`config.mk`:
```
export PLATFORM = asap7
export DESIGN_NAME = ps2_rx
export DESIGN_NICKNAME = d
export VERILOG_FILES = /design/src/rtl/ps2_pkg.sv /design/src/rtl/ps2_byte_fifo.sv /design/src/rtl/ps2_rx.sv
export SDC_FILE = /design/constraint.sdc
export NUM_CORES = 1
export LEC_CHECK = 0
export ABC_AREA = 1
export BUFFER_PORTS_ARGS = -buffer_cell BUFx2_ASAP7_75t_R
export CAP_MARGIN = 20
export CORE_ASPECT_RATIO = 1.2
export CORE_MARGIN = 1.5
export CORE_UTILIZATION = 56
export CORNER = BC
export DETAILED_ROUTE_END_ITERATION = 8
export PLACE_DENSITY = 0.83
export SETUP_SLACK_MARGIN = 30.0
export SLEW_MARGIN = 30
export SYNTH_ARGS = -nofsm -noshare
export SYNTH_HDL_FRONTEND = slang
export SYNTH_HIERARCHICAL = 1
export SYNTH_MINIMUM_KEEP_SIZE = 0
export SYNTH_SLANG_ARGS = --single-unit
```
`constraint.sdc`:
```
# times in ps, capacitances in fF
create_clock -name clk -period 500 [get_ports clk]
set_input_delay 0 -clock clk [delete_from_list [all_inputs] [get_ports clk]]
set_output_delay 0 -clock clk [all_outputs]
set_load 5 [all_outputs]
```
`src/rtl/ps2_pkg.sv`:
```
// ps2_pkg: shared FSM state type, frame constants and parity helper for the PS/2 receiver
package ps2_pkg;

    typedef enum logic [1:0] {IDLE, DATA, PARITY, STOP} ps2_rx_state_t;

    localparam int PS2_DATA_BITS  = 8;
    localparam int PS2_FRAME_BITS = 11;

    // Parity bit that makes the 8 data bits plus parity contain an odd number of ones
    function automatic logic odd_parity(input logic [PS2_DATA_BITS-1:0] b);
        return ~^b;
    endfunction

endpackage

```
`src/rtl/ps2_byte_fifo.sv`:
```
// ps2_byte_fifo: first-word fall-through byte FIFO; push and pop in the same cycle both succeed even when full
module ps2_byte_fifo #(
    parameter int DEPTH = 4
) (
    input  logic                       clk,
    input  logic                       resetb,
    input  logic                       push,
    input  logic [7:0]                 din,
    input  logic                       pop,
    output logic [7:0]                 dout,
    output logic                       full,
    output logic                       empty,
    output logic [$clog2(DEPTH):0]     level
);

    localparam int AW = $clog2(DEPTH);
    localparam int LW = AW + 1;

    logic [7:0]    mem [DEPTH];
    logic [AW-1:0] wr_ptr;
    logic [AW-1:0] rd_ptr;
    logic          push_ok;
    logic          pop_ok;

    assign full    = level == LW'(DEPTH);
    assign empty   = level == '0;
    assign pop_ok  = pop && !empty;
    assign push_ok = push && (!full || pop);
    assign dout    = empty ? '0 : mem[rd_ptr];

    // Storage needs no reset: only entries between the pointers are ever read
    always_ff @(posedge clk) begin
        if (push_ok) mem[wr_ptr] <= din;
    end

    // Pointers wrap naturally at the power-of-two depth
    always_ff @(posedge clk or negedge resetb) begin
        if (!resetb) begin
            wr_ptr <= '0;
            rd_ptr <= '0;
            level  <= '0;
        end else begin
            wr_ptr <= wr_ptr + AW'(push_ok);
            rd_ptr <= rd_ptr + AW'(pop_ok);
            level  <= level + LW'(push_ok) - LW'(pop_ok);
        end
    end

endmodule

```
`src/rtl/ps2_rx.sv`:
```
// ps2_rx: PS/2 device-to-host receiver with clock deglitching, frame checking and byte FIFO
// Optional PS2_RX_INHIBIT_EN adds ps2_clk_oe, which holds the PS/2 clock low while the FIFO is nearly full.
module ps2_rx
    import ps2_pkg::*;
#(
    parameter int FILTER_LEN     = 4,
    parameter int TIMEOUT_CYCLES = 50000,
    parameter int FIFO_DEPTH     = 4
) (
    input  logic                          clk,
    input  logic                          resetb,
    input  logic                          ps2_clk_i,
    input  logic                          ps2_data_i,
    output logic [7:0]                    rx_data,
    output logic                          rx_valid,
    input  logic                          rx_ready,
    output logic                          parity_err,
    output logic                          frame_err,
    output logic                          overflow,
    output logic [$clog2(FIFO_DEPTH):0]   fifo_level
`ifdef PS2_RX_INHIBIT_EN
    , output logic                        ps2_clk_oe
`endif
);

    localparam int LW = $clog2(FIFO_DEPTH) + 1;
    localparam int FW = $clog2(FILTER_LEN);
    localparam int TW = $clog2(TIMEOUT_CYCLES);

    logic                     clk_s1, clk_s2, dat_s1, dat_s2;
    logic                     filt, filt_q;
    logic [FW-1:0]            fcnt;
    logic                     fall, fall_g;
    ps2_rx_state_t            state, state_n;
    logic [2:0]               bcnt, bcnt_n;
    logic [PS2_DATA_BITS-1:0] shreg, shreg_n;
    logic                     par, par_n;
    logic [TW-1:0]            tcnt;
    logic                     timeout;
    logic                     push, perr_n, ferr_n;
    logic                     full, empty;

    // Two-flop synchronisers; idle PS/2 lines are high
    always_ff @(posedge clk or negedge resetb) begin
        if (!resetb) begin
            {clk_s1, clk_s2, dat_s1, dat_s2} <= '1;
        end else begin
            clk_s1 <= ps2_clk_i;
            clk_s2 <= clk_s1;
            dat_s1 <= ps2_data_i;
            dat_s2 <= dat_s1;
        end
    end

    // Filtered clock flips only after FILTER_LEN consecutive samples at the new level
    always_ff @(posedge clk or negedge resetb) begin
        if (!resetb) begin
            filt   <= 1'b1;
            filt_q <= 1'b1;
            fcnt   <= '0;
        end else begin
            filt_q <= filt;
            if (clk_s2 == filt) begin
                fcnt <= '0;
            end else if (fcnt == FW'(FILTER_LEN - 1)) begin
                filt <= clk_s2;
                fcnt <= '0;
            end else begin
                fcnt <= fcnt + FW'(1);
            end
        end
    end

    assign fall = filt_q & ~filt;

`ifdef PS2_RX_INHIBIT_EN
    // Inhibit only starts between frames but releases as soon as the FIFO drains below the threshold
    always_ff @(posedge clk or negedge resetb) begin
        if (!resetb) ps2_clk_oe <= 1'b0;
        else         ps2_clk_oe <= (fifo_level >= LW'(FIFO_DEPTH - 1)) && (ps2_clk_oe || state == IDLE);
    end
    assign fall_g = fall & ~ps2_clk_oe;
`else
    assign fall_g = fall;
`endif

    // Idle-time counter; a partial frame is abandoned when it saturates
    always_ff @(posedge clk or negedge resetb) begin
        if (!resetb)                           tcnt <= '0;
        else if (fall_g || state == IDLE)      tcnt <= '0;
        else if (tcnt != TW'(TIMEOUT_CYCLES - 1)) tcnt <= tcnt + TW'(1);
    end

    assign timeout = (state != IDLE) && (tcnt == TW'(TIMEOUT_CYCLES - 1));

    // Frame state, shift register and registered status pulses
    always_ff @(posedge clk or negedge resetb) begin
        if (!resetb) begin
            state      <= IDLE;
            bcnt       <= '0;
            shreg      <= '0;
            par        <= 1'b0;
            parity_err <= 1'b0;
            frame_err  <= 1'b0;
            overflow   <= 1'b0;
        end else begin
            state      <= state_n;
            bcnt       <= bcnt_n;
            shreg      <= shreg_n;
            par        <= par_n;
            parity_err <= perr_n;
            frame_err  <= ferr_n;
            overflow   <= push && full && !rx_ready;
        end
    end

    // Frame decoder: advances on filtered falls, otherwise only the timeout can move it
    always_comb begin
        state_n = state;
        bcnt_n  = bcnt;
        shreg_n = shreg;
        par_n   = par;
        push    = 1'b0;
        perr_n  = 1'b0;
        ferr_n  = 1'b0;
        if (fall_g) begin
            case (state)
                IDLE: begin
                    if (!dat_s2) begin
                        state_n = DATA;
                        bcnt_n  = '0;
                    end else begin
                        ferr_n = 1'b1;
                    end
                end
                DATA: begin
                    shreg_n = {dat_s2, shreg[PS2_DATA_BITS-1:1]};
                    bcnt_n  = bcnt + 3'd1;
                    if (bcnt == 3'(PS2_DATA_BITS - 1)) state_n = PARITY;
                end
                PARITY: begin
                    par_n   = dat_s2;
                    state_n = STOP;
                end
                STOP: begin
                    state_n = IDLE;
                    if (!dat_s2)                     ferr_n = 1'b1;
                    else if (par != odd_parity(shreg)) perr_n = 1'b1;
                    else                             push   = 1'b1;
                end
                default: state_n = IDLE;
            endcase
        end else if (timeout) begin
            state_n = IDLE;
            ferr_n  = 1'b1;
        end
    end

    ps2_byte_fifo #(.DEPTH(FIFO_DEPTH)) u_fifo (
        .clk    (clk),
        .resetb (resetb),
        .push   (push),
        .din    (shreg),
        .pop    (rx_ready),
        .dout   (rx_data),
        .full   (full),
        .empty  (empty),
        .level  (fifo_level)
    );

    assign rx_valid = ~empty;

endmodule

```
==> results.py, run 1 <==
metrics = {
    "outcome": {
        "status": "finished, violations left",
        "violations": "hold timing",
    },
    "power": {
        "p_per_area_nw_per_um2": 14900,
        "total_power_mw": 1.08,
        "worst_ir_drop_vdd_mv": 7.24,
        "cellLeakagePower_nw": 37.3,
    },
    "clock_network": {
        "clk_pin_slew_ps": 19,
        "cts-root-buf": "BUFx4",
        "htreeDepth": 3,
        "ctsHoldBuffers": 17,
        "cts_max_path_buffers": 2,
        "tritoncts": "built",
        "clock_sink_total": 80,
        "worstSkewPairLatency_ps": 48,
        "buffer_count_from_post_cts_setup_fixing": 0,
        "cts_resized": 0,
        "cts_buffers": 9,
    },
    "worst_setup_path": {
        "critical_path.most_common_cell": "XOR2x2",
        "timing.critical_path.max_delay_family": "XOR/XNOR gates",
        "slowest_stage": "NOR2x1",
        "rr_worst_depth": 9,
        "worst-endpoint-arrival_ps": 328,
        "critical_path.cell_chain": "XOR2x2 -> XOR2x2 -> NAND2x1 -> AOI21x1 -> OAI21x1 -> INVx1 -> OAI21x1 -> NOR2x1 -> XOR2x2",
        "crit_path_max_incr_delay_ps": 61,
        "crit_buf_inv": 1,
        "worstReg2RegEnd": "u_fifo/wr_ptr[1]$_DFF_PN0_",
        "reg2reg_slack_ps": 208,
        "critPathMaxFanout": 17,
        "crit-reg2reg-launch": "shreg[6]$_DFFE_PN0P_",
        "timing.critical_path.required_ps": 536,
        "cp-start-kind": "flop",
        "critical_path_class": "reg2reg",
        "worstSetupEndpointType": "flop",
    },
    "sta": {
        "finalHoldWorstSlack_ps": -0.0967,
        "final_min_period_over_clock_period_pct": 58.4,
        "finalClockSkew_ps": 2.91,
        "timing.final.max_slew_violations": 0,
        "setup_total_negative_slack_ps": 0,
        "finalHoldViolCount": 1,
        "rsz0062_at_grt": "false",
        "timing.final.setup_violations": 0,
        "timing.slew.headroom_pct": 55.6,
        "final_critical_path_time_including_i_o_delays_and_setup_ps": 292,
        "max_clock_freq_mhz": 3420,
        "final_worst_setup_slack_ps": 208,
        "worst_pin_slew_ps": 142,
    },
    "logic_synthesis": {
        "average_footprint_of_a_synthesized_cell_sq_um": 0.134,
        "yosys_register_bits": 80,
        "synth_largest_type_area_fraction_pct": 28.3,
        "syn_area_sq_um": 64.3,
        "yosysWarnings": 33,
        "synth_area_leaders": "DFFASRHQNx1 28%, DFFHQNx1 15%, NOR2x1 13%",
        "synth_flop_cell": "DFFASRHQNx1",
        "synthMostInstantiatedCell": "NOR2x1",
        "netlist_instances": 480,
        "synthArstFlopShare_pct": 60.0,
        "yosysSeqAreaShare_pct": 42.8,
        "synth_top_cell_by_area": "DFFASRHQNx1",
        "synth_top_cells_by_count": "97 x NOR2x1, 79 x INVx1, 51 x AOI21x1",
        "distinct_cells_synth": 34,
    },
    "placed_design": {
        "setup_slack_after_placement_ps": 209,
        "dpl.hpwl_um": 750,
        "gpl_wtd_cong": 0.515,
        "cell_count_post_placement": 623,
        "port-buffer-count": 19,
    },
    "die": {
        "ios": 20,
        "die-height_um": 14.7,
        "initial_utilization_pct": 57.0,
        "die_width_um": 12.8,
        "die_area_sq_um": 188,
        "core_area_sq_um": 113,
        "number_of_standard_cell_rows_in_the_floorplan": 43,
    },
    "drt": {
        "dr_wl_m4_um": 62,
        "dr_wl_cell_um": 1.56,
        "detail_route.first_pass.iterations": 2,
        "wl_um": 1020,
        "violation_count_after_the_first_detailed_routing_iteration": 101,
        "detail-route-antenna-nets": 0,
        "m3_wirelength_um": 567,
        "drc_errors": 0,
        "vias": 3936,
        "vias_per_cell": 6.00,
        "m2_wirelength_um": 363,
    },
    "layout": {
        "multiInputGateArea_sq_um": 32.1,
        "final_net_count": 571,
        "final_layout_size_suffix_gt1_share_pct": 19.5,
        "non_filler_cells_in_the_finished_layout": 656,
        "area_growth_pct": 13.0,
        "register_area_sq_um": 27.5,
        "n_fill_cell": 566,
        "num_antenna_cells": 0,
    },
    "flow_run": {
        "max-cap-violations": 0,
    },
    "hold_path": {
        "hold_path.class": "in2async",
    },
    "global_routing": {
        "overall_overflow_remaining_after_global_route": 0,
        "global_route.usage.total_pct": 7.07,
        "grt_pass1_wl_um": 1750,
        "grt_pass1_vias": 3948,
        "grt_max_degree": 27,
    },
}
[cells by family (layout without fill, tap and decap cells)]
logic type	count (synthesis)	after routing	share of synthesized area [%]
compound gates	115	115	18.6
xor+xnor	19	19	4.74
fa+ha+maj	1	1	0.317
buf+inv	93	137	7.10
flops	80	80	42.8
other cells	2	48	0.136
simple gates	170	170	26.3
[cell usage in the layout, fill, tap and decap left out, types with 2 or more instances in the layout]
| cell | instances |
|---|---|
| XNOR2x2 | 3 |
| TIEHIx1 | 48 |
| INVx2 | 2 |
| NAND3x2 | 5 |
| NAND3x1 | 3 |
| NAND2x1 | 22 |
| NOR2x2 | 7 |
| OAI21x1 | 6 |
| NOR2x1 | 97 |
| INVx3 | 5 |
| DFFHQNx1 | 32 |
| OR2x2 | 2 |
| XOR2x2 | 16 |
| NAND2x2 | 4 |
| INVx4 | 2 |
| INVx1 | 79 |
| INVx5 | 2 |
| DFFASRHQNx1 | 48 |
| AOI21x1 | 51 |
| BUFx2 | 36 |
| OA21x2 | 3 |
| BUFx4 | 9 |
| AND3x1 | 17 |
| AO21x1 | 49 |
| AND2x2 | 8 |
| AO21x2 | 4 |
[cell type report]
cell class	count	share of cell area, %
clock buffers	10	1.87
clock inverters	6	0.682
inverters	84	5.26
multi-input cells	305	44.2
flip-flops and latches	80	37.9
well taps	86	3.45
tie cells	48	2.89
repair buffers	37	3.73
[per-stage QoR]
step / utilization [%] / area [sq um]
6_report: 64.4 / 72.6
5_1_grt: 64.4 / 72.6
4_1_cts: 64.4 / 72.6
3_5_place_dp: 61.6 / 69.5
3_3_place_gp: 61.6 / 69.5
2_1_floorplan: - / 66.3
[worst register-to-register path, delay by kind of cell (launching register included)]
family | cells | stage delay (ps)
buffers and inverters | 1 | 13
XOR/XNOR | 3 | 106
AO/OA/AOI/OAI | 3 | 40
AND/OR/NAND/NOR | 2 | 70
flip-flops | 1 | 52
[state kept, by name, summed over array words and instances, names as in the netlist, 2 cells and up]
name           flops
u_fifo/wr_ptr      2
bcnt               3
state              2
u_fifo/level       3
u_fifo/mem        32
shreg              8
tcnt              16
u_fifo/rd_ptr      2
fcnt               2
[report_power, final]
| part | switching (mW) | internal [mW] |
|---|---|---|
| clock | 0.0913 | 0.0770 |
| sequential | 0.0708 | 0.311 |
| combinational | 0.312 | 0.221 |
| total | 0.474 | 0.609 |
[worst max path at each step]
| stage | start | to | cells after the start |
|---|---|---|---|
| after floorplan | shreg[3]$_DFFE_PN0P_ | u_fifo/mem[0][3]$_DFFE_PP_ | 11 |
| after global placement | shreg[6]$_DFFE_PN0P_ | u_fifo/wr_ptr[1]$_DFF_PN0_ | 9 |
| after detailed placement | shreg[3]$_DFFE_PN0P_ | u_fifo/mem[2][4]$_DFFE_PP_ | 11 |
| after CTS | shreg[6]$_DFFE_PN0P_ | u_fifo/wr_ptr[1]$_DFF_PN0_ | 9 |
| after global routing | shreg[3]$_DFFE_PN0P_ | u_fifo/mem[2][4]$_DFFE_PP_ | 11 |
| final | shreg[6]$_DFFE_PN0P_ | u_fifo/wr_ptr[1]$_DFF_PN0_ | 9 |
[per-layer routing]
layer  part of all wire [%]  vias to the layer above  global-route usage, %
M2                       36                     2148                   14.2
M1                        -                     1615                      -
M4                      6.1                       27                   1.26
M5                      2.8                        0                   2.47
M3                       55                      146                   16.2
M7                        0                        -                      0
M6                        0                        0                      0
No activity file was read; power rests on OpenSTA's default activity.
==> inputs of run 2 (changes only) <==
ABC_AREA = 0   (was 1)
CORE_UTILIZATION = 55   (was 56)
PLACE_DENSITY = 0.84   (was 0.83)
clock period = 260 ps   (was 500 ps; I/O delays follow)
==> run 2 against run 1 <==
Compared with the run above: the flow finishes with violations (setup timing); non-clock buffer count increased by 15; first-iteration DRC count grew 31%; sequential share of layout area up 2.8 points; clock skew up 1.7 ps; hold slack better by 1.9 ps; power increased by 93%; combinational power rose by 110%; clock power rose by 79%; critical endpoint is now u_fifo/level[2]$_DFF_PN0_; highest routed layer unchanged.
==> results.py, run 2 <==
metrics = {
    "outcome": {
        "status": "finished, violations left",
        "violations": "setup timing",
    },
    "logic_synthesis": {
        "synth_top_cell_by_area": "DFFASRHQNx1",
        "yosysSeqAreaShare_pct": 47.7,
        "synth_top_cells_by_count": "56 x INVx1, 55 x NAND2x1, 48 x DFFASRHQNx1",
        "combinational_family_with_the_most_area_after_synthesis": "simple AND/OR/NAND/NOR gates",
        "syn_area_sq_um": 57.7,
        "synthSimpleGateAreaFrac_pct": 21.0,
        "yosys_register_bits": 80,
        "synthAdderAreaFrac_pct": 0.354,
        "yosys.area_share.xor_xnor_pct": 5.56,
        "distinct_cells_synth": 36,
        "synthArstFlopShare_pct": 60.0,
        "synth_largest_type_area_fraction_pct": 31.5,
        "netlist_instances": 406,
        "synth_area_leaders": "DFFASRHQNx1 32%, DFFHQNx1 16%, NAND2x1 8.3%",
        "average_footprint_of_a_synthesized_cell_sq_um": 0.142,
        "yosysWarnings": 33,
        "synth_flop_cell": "DFFASRHQNx1",
        "synthMostInstantiatedCell": "INVx1",
        "synthesized_area_fraction_occupied_by_ao_oa_aoi_and_oai_cells_pct": 19.0,
    },
    "placed_design": {
        "port-buffer-count": 19,
        "cell_count_post_placement": 548,
        "placement.cell_area_sq_um": 63.6,
        "setup_slack_after_placement_ps": -10.3,
        "gpl_wtd_cong": 0.541,
        "dpl.hpwl_um": 630,
    },
    "die": {
        "die-height_um": 14.2,
        "number_of_standard_cell_rows_in_the_floorplan": 41,
        "die_area_sq_um": 176,
        "initial_utilization_pct": 56.1,
        "die_width_um": 12.3,
        "ios": 20,
        "core_area_sq_um": 103,
    },
    "clock_network": {
        "cts_buffers": 9,
        "worstSkewPairLatency_ps": 49,
        "cts_max_path_buffers": 2,
        "tritoncts": "built",
        "clock_sink_total": 80,
        "clk_pin_slew_ps": 17,
        "cts-root-buf": "BUFx4",
        "htreeDepth": 3,
    },
    "power": {
        "p_per_area_nw_per_um2": 31000,
        "cellLeakagePower_nw": 37.2,
        "total_power_mw": 2.09,
        "power_frac_clock_pct": 14.4,
        "share_comb_of_total_power_pct": 52.4,
        "power_frac_seq_pct": 33.2,
        "switchingPower_mw": 0.791,
        "worst_ir_drop_vdd_mv": 10.2,
        "cell_internal_pwr_mw": 1.30,
        "switching_fraction_of_total_power_pct": 37.8,
    },
    "sta": {
        "final_min_period_over_clock_period_pct": 104,
        "timing.slew.headroom_pct": 61.1,
        "timing.final.setup_violations": 11,
        "finalHoldWorstSlack_ps": 1.83,
        "rsz0062_at_grt": "true",
        "finalHoldViolCount": 0,
        "setup_total_negative_slack_ps": -28.0,
        "finalClockSkew_ps": 4.64,
        "worst_pin_slew_ps": 124,
        "final_critical_path_time_including_i_o_delays_and_setup_ps": 271,
        "timing.final.max_slew_violations": 0,
        "final_worst_setup_slack_ps": -11.1,
        "max_clock_freq_mhz": 3690,
    },
    "layout": {
        "fin_area_sq_um": 67.6,
        "area_growth_pct": 17.2,
        "finish.utilization_pct": 65.7,
        "final_net_count": 508,
        "flip_flop_count_of_the_largest_register_all_copies_and_words_added": 32,
        "largest_registers": "u_fifo/mem (32), tcnt (16), shreg (8)",
        "final_layout_size_suffix_gt1_share_pct": 38.3,
        "num_antenna_cells": 0,
        "non_filler_cells_in_the_finished_layout": 589,
        "largest_register": "u_fifo/mem",
        "layout_common_cells": "55 x INVx1, 53 x NAND2x1, 48 x DFFASRHQNx1, 48 x TIEHIx1, 45 x OA21x2",
        "layout.cells.most_common": "INVx1",
    },
    "worst_setup_path": {
        "slowest_stage": "DFFASRHQNx1",
        "critPathMaxFanout": 4,
        "worstSetupEndpointType": "flop",
        "reg2reg_slack_ps": -11,
        "worst-endpoint-arrival_ps": 306,
        "critical_path_class": "reg2reg",
        "cp-start-kind": "flop",
        "critical_path.most_common_cell": "XNOR2x2",
        "worstReg2RegEnd": "u_fifo/level[2]$_DFF_PN0_",
        "timing.critical_path.required_ps": 295,
        "crit_path_max_incr_delay_ps": 46,
        "rr_worst_depth": 10,
        "critical_path.cell_chain": "XNOR2x2 -> XNOR2x2 -> XNOR2x2 -> XNOR2x2 -> AND2x4 -> XOR2x2 -> AND2x4 -> FAx1 -> XNOR2x2 -> XNOR2x2",
        "crit-reg2reg-launch": "shreg[5]$_DFFE_PN0P_",
    },
    "drt": {
        "wl_um": 992,
        "drc_errors": 0,
        "violation_count_after_the_first_detailed_routing_iteration": 132,
        "detail-route-antenna-nets": 0,
        "vias_per_cell": 6.44,
        "dr_wl_cell_um": 1.68,
        "detail_route.first_pass.iterations": 3,
        "vias": 3795,
    },
    "global_routing": {
        "global_route.usage.total_pct": 7.15,
        "grt_pass1_vias": 3581,
        "grt_max_degree": 40,
        "overall_overflow_remaining_after_global_route": 0,
        "grt_pass1_wl_um": 1620,
    },
    "hold_path": {
        "hold_path.class": "in2async",
    },
    "flow_run": {
        "max-cap-violations": 0,
    },
}
## run 2: changes by cell type in the layout (fill, tap and decap cells not counted), moves of 19 or more
cell	before	now
NOR2x1	97	7
INVx1	79	55
OA21x2	3	45
OR3x1	1	20
AO21x1	49	9
AOI21x1	51	2
OA211x2	0	22
NAND2x1	22	53
## run 2: layout make-up
class                           count  area, sq um
Fill cell                         485         35.2
Clock inverter                      3        0.219
Sequential cell                    80         27.5
Timing Repair Buffer               52         4.20
Tie cell                           48         2.10
Tap cell                           82         2.39
Multi-Input combinational cell    255         27.2
Inverter                           56         2.48
Clock buffer                       13         1.46
## run 2: power groups by stage
| stage | clock network (mW) | logic (mW) | registers (mW) |
|---|---|---|---|
| floorplan | 0 | 0.878 | 0.695 |
| global placement | 0 | 1.03 | 0.705 |
| detailed placement | 0 | 1.04 | 0.709 |
| CTS | 0.302 | 1.06 | 0.696 |
| global route | 0.318 | 1.14 | 0.703 |
| finish | 0.301 | 1.10 | 0.695 |
## run 2: timing repair
action	CTS	global route
endpoints found under the hold margin	48	0
cloned	4	0
hold buffers	18	0
pin swaps	10	1
setup buffers	1	2
gates resized for setup	5	1
setup endpoints to repair	37	37
## run 2: logic make-up (layout without fill, tap and decap cells)
family	Yosys count	in the layout
xor gates and xnor gates	20	20
adders and majority gates	1	1
AOI/OAI and AO/OA	100	102
other	2	48
buffers and inverters	71	124
and+or+nand+nor	132	132
DFF	80	80
## run 2: layer usage
| metal | GRT usage [%] | vias up | wire, um |
|---|---|---|---|
| M1 | - | 1483 | - |
| M2 | 14.0 | 2114 | 338 |
| M3 | 16.5 | 175 | 564 |
| M4 | 2.17 | 23 | 72 |
| M5 | 1.87 | 0 | 17 |
| M6 | 0 | 0 | 0 |
| M7 | 0 | - | 0 |
## run 2: worst max-delay path, delay by kind of cell, from the launching register on
kind,cells,cell delay (ps)
xor gates and xnor gates,7,165
and+or+nand+nor,2,29
adders and majority gates,1,18
DFF,1,46
## run 2: worst max path at each step
stage | startpoint | endpoint
after floorplan | shreg[6]$_DFFE_PN0P_ | u_fifo/level[2]$_DFF_PN0_
after global placement | shreg[6]$_DFFE_PN0P_ | u_fifo/level[2]$_DFF_PN0_
after detailed placement | shreg[5]$_DFFE_PN0P_ | u_fifo/level[2]$_DFF_PN0_
after CTS | shreg[5]$_DFFE_PN0P_ | u_fifo/level[2]$_DFF_PN0_
after global routing | shreg[5]$_DFFE_PN0P_ | u_fifo/level[2]$_DFF_PN0_
final | shreg[5]$_DFFE_PN0P_ | u_fifo/level[2]$_DFF_PN0_
==> inputs of run 3 (changes only) <==
CORE_UTILIZATION = 56   (was 55)
CTS_BUF_LIST = BUFx4_ASAP7_75t_R BUFx8_ASAP7_75t_R   (was not set)
PLACE_DENSITY = 0.86   (was 0.84)
==> run 3 against run 2 <==
Compared with the run above: the run still ends with setup timing unresolved; register-to-register slack about the same; combinational power hardly changed; clock skew fell by 1.2 ps; via count is 1.5% higher; hold slack better by 7.7 ps; sequential cell count stayed put; die area decreased by 1.4%; utilization up 2.5 points; non-clock buffer count is 5 higher; worst setup slack got worse by 0.71 ps; clock-buffer cell count fell by 4; first-iteration DRC count down 46%; highest routed layer unchanged.
==> results.py, run 3 (synthesized netlist as in run 2, its figures left out) <==
metrics = {
    "power": {
        "total_power_mw": 2.06,
        "p_per_area_nw_per_um2": 30300,
        "worst_ir_drop_vdd_mv": 9.26,
        "cellLeakagePower_nw": 38.0,
    },
    "die": {
        "initial_utilization_pct": 57.8,
        "die-height_um": 14.1,
        "number_of_standard_cell_rows_in_the_floorplan": 40,
        "die_area_sq_um": 173,
        "ios": 20,
        "core_area_sq_um": 99.7,
        "die_width_um": 12.3,
    },
    "drt": {
        "vias_per_cell": 6.51,
        "vias": 3851,
        "detail_route.first_pass.iterations": 4,
        "detail-route-antenna-nets": 0,
        "violation_count_after_the_first_detailed_routing_iteration": 71,
        "dr_wl_cell_um": 1.68,
        "wl_um": 996,
        "drc_errors": 0,
    },
    "worst_setup_path": {
        "critical_path.most_common_cell": "XNOR2x2",
        "slowest_stage": "DFFASRHQNx1",
        "timing.critical_path.required_ps": 295,
        "worstSetupEndpointType": "flop",
        "critical_path_class": "reg2reg",
        "worst-endpoint-arrival_ps": 307,
        "critical_path.cell_chain": "XNOR2x2 -> XNOR2x2 -> XNOR2x2 -> XNOR2x2 -> AND2x4 -> BUFx6f -> OR2x2 -> FAx1 -> XNOR2x2 -> XNOR2x2",
        "critPathMaxFanout": 3,
        "crit_path_max_incr_delay_ps": 46,
        "cp-start-kind": "flop",
    },
    "layout": {
        "final_layout_size_suffix_gt1_share_pct": 39.5,
        "num_antenna_cells": 0,
        "flip_flop_count_of_the_largest_register_all_copies_and_words_added": 32,
        "area_growth_pct": 18.0,
        "layout_common_cells": "56 x INVx1, 50 x NAND2x1, 48 x DFFASRHQNx1, 48 x TIEHIx1, 45 x OA21x2",
        "layout.cells.most_common": "INVx1",
        "largest_register": "u_fifo/mem",
        "fin_area_sq_um": 68.1,
        "final_net_count": 513,
        "largest_registers": "u_fifo/mem (32), tcnt (16), shreg (8)",
        "n_fill_cell": 479,
    },
    "global_routing": {
        "grt_max_degree": 41,
        "grt_pass1_vias": 3673,
        "overall_overflow_remaining_after_global_route": 0,
        "grt_pass1_wl_um": 1670,
        "global_route.usage.total_pct": 7.35,
    },
    "sta": {
        "final_min_period_over_clock_period_pct": 105,
        "final_worst_setup_slack_ps": -11.8,
        "finalClockSkew_ps": 3.46,
        "finalHoldWorstSlack_ps": 9.54,
        "max_clock_freq_mhz": 3680,
        "final_critical_path_time_including_i_o_delays_and_setup_ps": 272,
        "timing.slew.headroom_pct": 55.0,
        "timing.final.setup_violations": 28,
        "finalHoldViolCount": 0,
        "setup_total_negative_slack_ps": -191,
        "timing.final.max_slew_violations": 0,
        "worst_pin_slew_ps": 144,
        "rsz0062_at_grt": "true",
    },
    "placed_design": {
        "gpl_wtd_cong": 0.535,
        "dpl.hpwl_um": 644,
        "setup_slack_after_placement_ps": -10.8,
        "port-buffer-count": 19,
        "placement.cell_area_sq_um": 63.6,
    },
    "outcome": {
        "status": "finished, violations left",
        "violations": "setup timing",
    },
    "flow_run": {
        "max-cap-violations": 0,
    },
    "clock_network": {
        "tritoncts": "built",
        "cts_buffers": 9,
        "clock_sink_total": 80,
        "clk_pin_slew_ps": 19,
        "cts_max_path_buffers": 2,
        "worstSkewPairLatency_ps": 48,
        "htreeDepth": 3,
        "cts-root-buf": "BUFx4",
    },
    "hold_path": {
        "hold_path.class": "in2reg",
    },
}
==> run 3: changes by cell type in the layout (fill, tap and decap cells not counted), sizes merged <==
cell / previous run / this run
INV: 59 / 63
BUF: 65 / 66
==> run 3: final cells by class <==
class                      count  area [sq um]  area share [%]
tap                           80          2.33            3.43
clock inverter                 7         0.496           0.728
clock buffer                   9         0.919            1.35
sequential                    80          27.5            40.4
inverter                      56          2.48            3.64
timing repair buffer          57          4.72            6.94
tie                           48          2.10            3.08
multi-input combinational    255          27.5            40.4
==> run 3: timing repair <==
action | 4_1_cts | 5_1_grt
resized for setup | 8 | 2
hold buffers | 20 | 0
setup endpoints to repair | 37 | 37
setup buffers | 4 | 2
pin swaps | 12 | 3
hold endpoints to repair | 48 | 0
cloned | 4 | 0
==> run 3: path summary, 6_finish.rpt <==
kind | start | depth (start not counted) | slack [ps] | end
setup / recovery | shreg[4]$_DFFE_PN0P_ | 10 | -12 | u_fifo/level[2]$_DFF_PN0_
hold / removal | ps2_data_i | 6 | 10 | dat_s1$_DFF_PN1_
setup reg to reg | shreg[4]$_DFFE_PN0P_ | 10 | -12 | u_fifo/level[2]$_DFF_PN0_
hold reg to reg | clk_s1$_DFF_PN1_ | 1 | 32 | clk_s2$_DFF_PN1_
max in group asynchronous | resetb | 6 | 195 | bcnt[1]$_DFFE_PN0P_
min in group asynchronous | resetb | 6 | 12 | shreg[2]$_DFFE_PN0P_
==> run 3: worst max-delay path: cells and delay by family, from the launching register on <==
kind                       cells  cell delay, ps
buffers and inverters          1              13
xor gates and xnor gates       6             146
DFF                            1              46
and+or+nand+nor                2              34
adders and majority gates      1              20
==> run 3: layer usage <==
metal	track usage, %	vias to the layer above	wire length (um)
M7	0	-	0
M2	14.2	2150	344
M5	1.99	0	19
M3	17.3	183	568
M4	1.99	26	64
M1	-	1492	-
M6	0	0	0
==> run 3: stage by stage <==
step	std cells	util [%]
5_1_grt	592	68.3
3_5_place_dp	546	63.7
6_report	592	68.3
3_3_place_gp	546	63.7
4_1_cts	590	67.9
2_1_floorplan	452	-
==> run 3: power breakdown <==
part           leakage (nW)  switching, mW  total [mW]  internal (mW)
clock network          1.01          0.168       0.264         0.0957
registers              10.6          0.118       0.701          0.583
logic                  26.4          0.520        1.10          0.580
total                  38.0          0.806        2.06           1.26
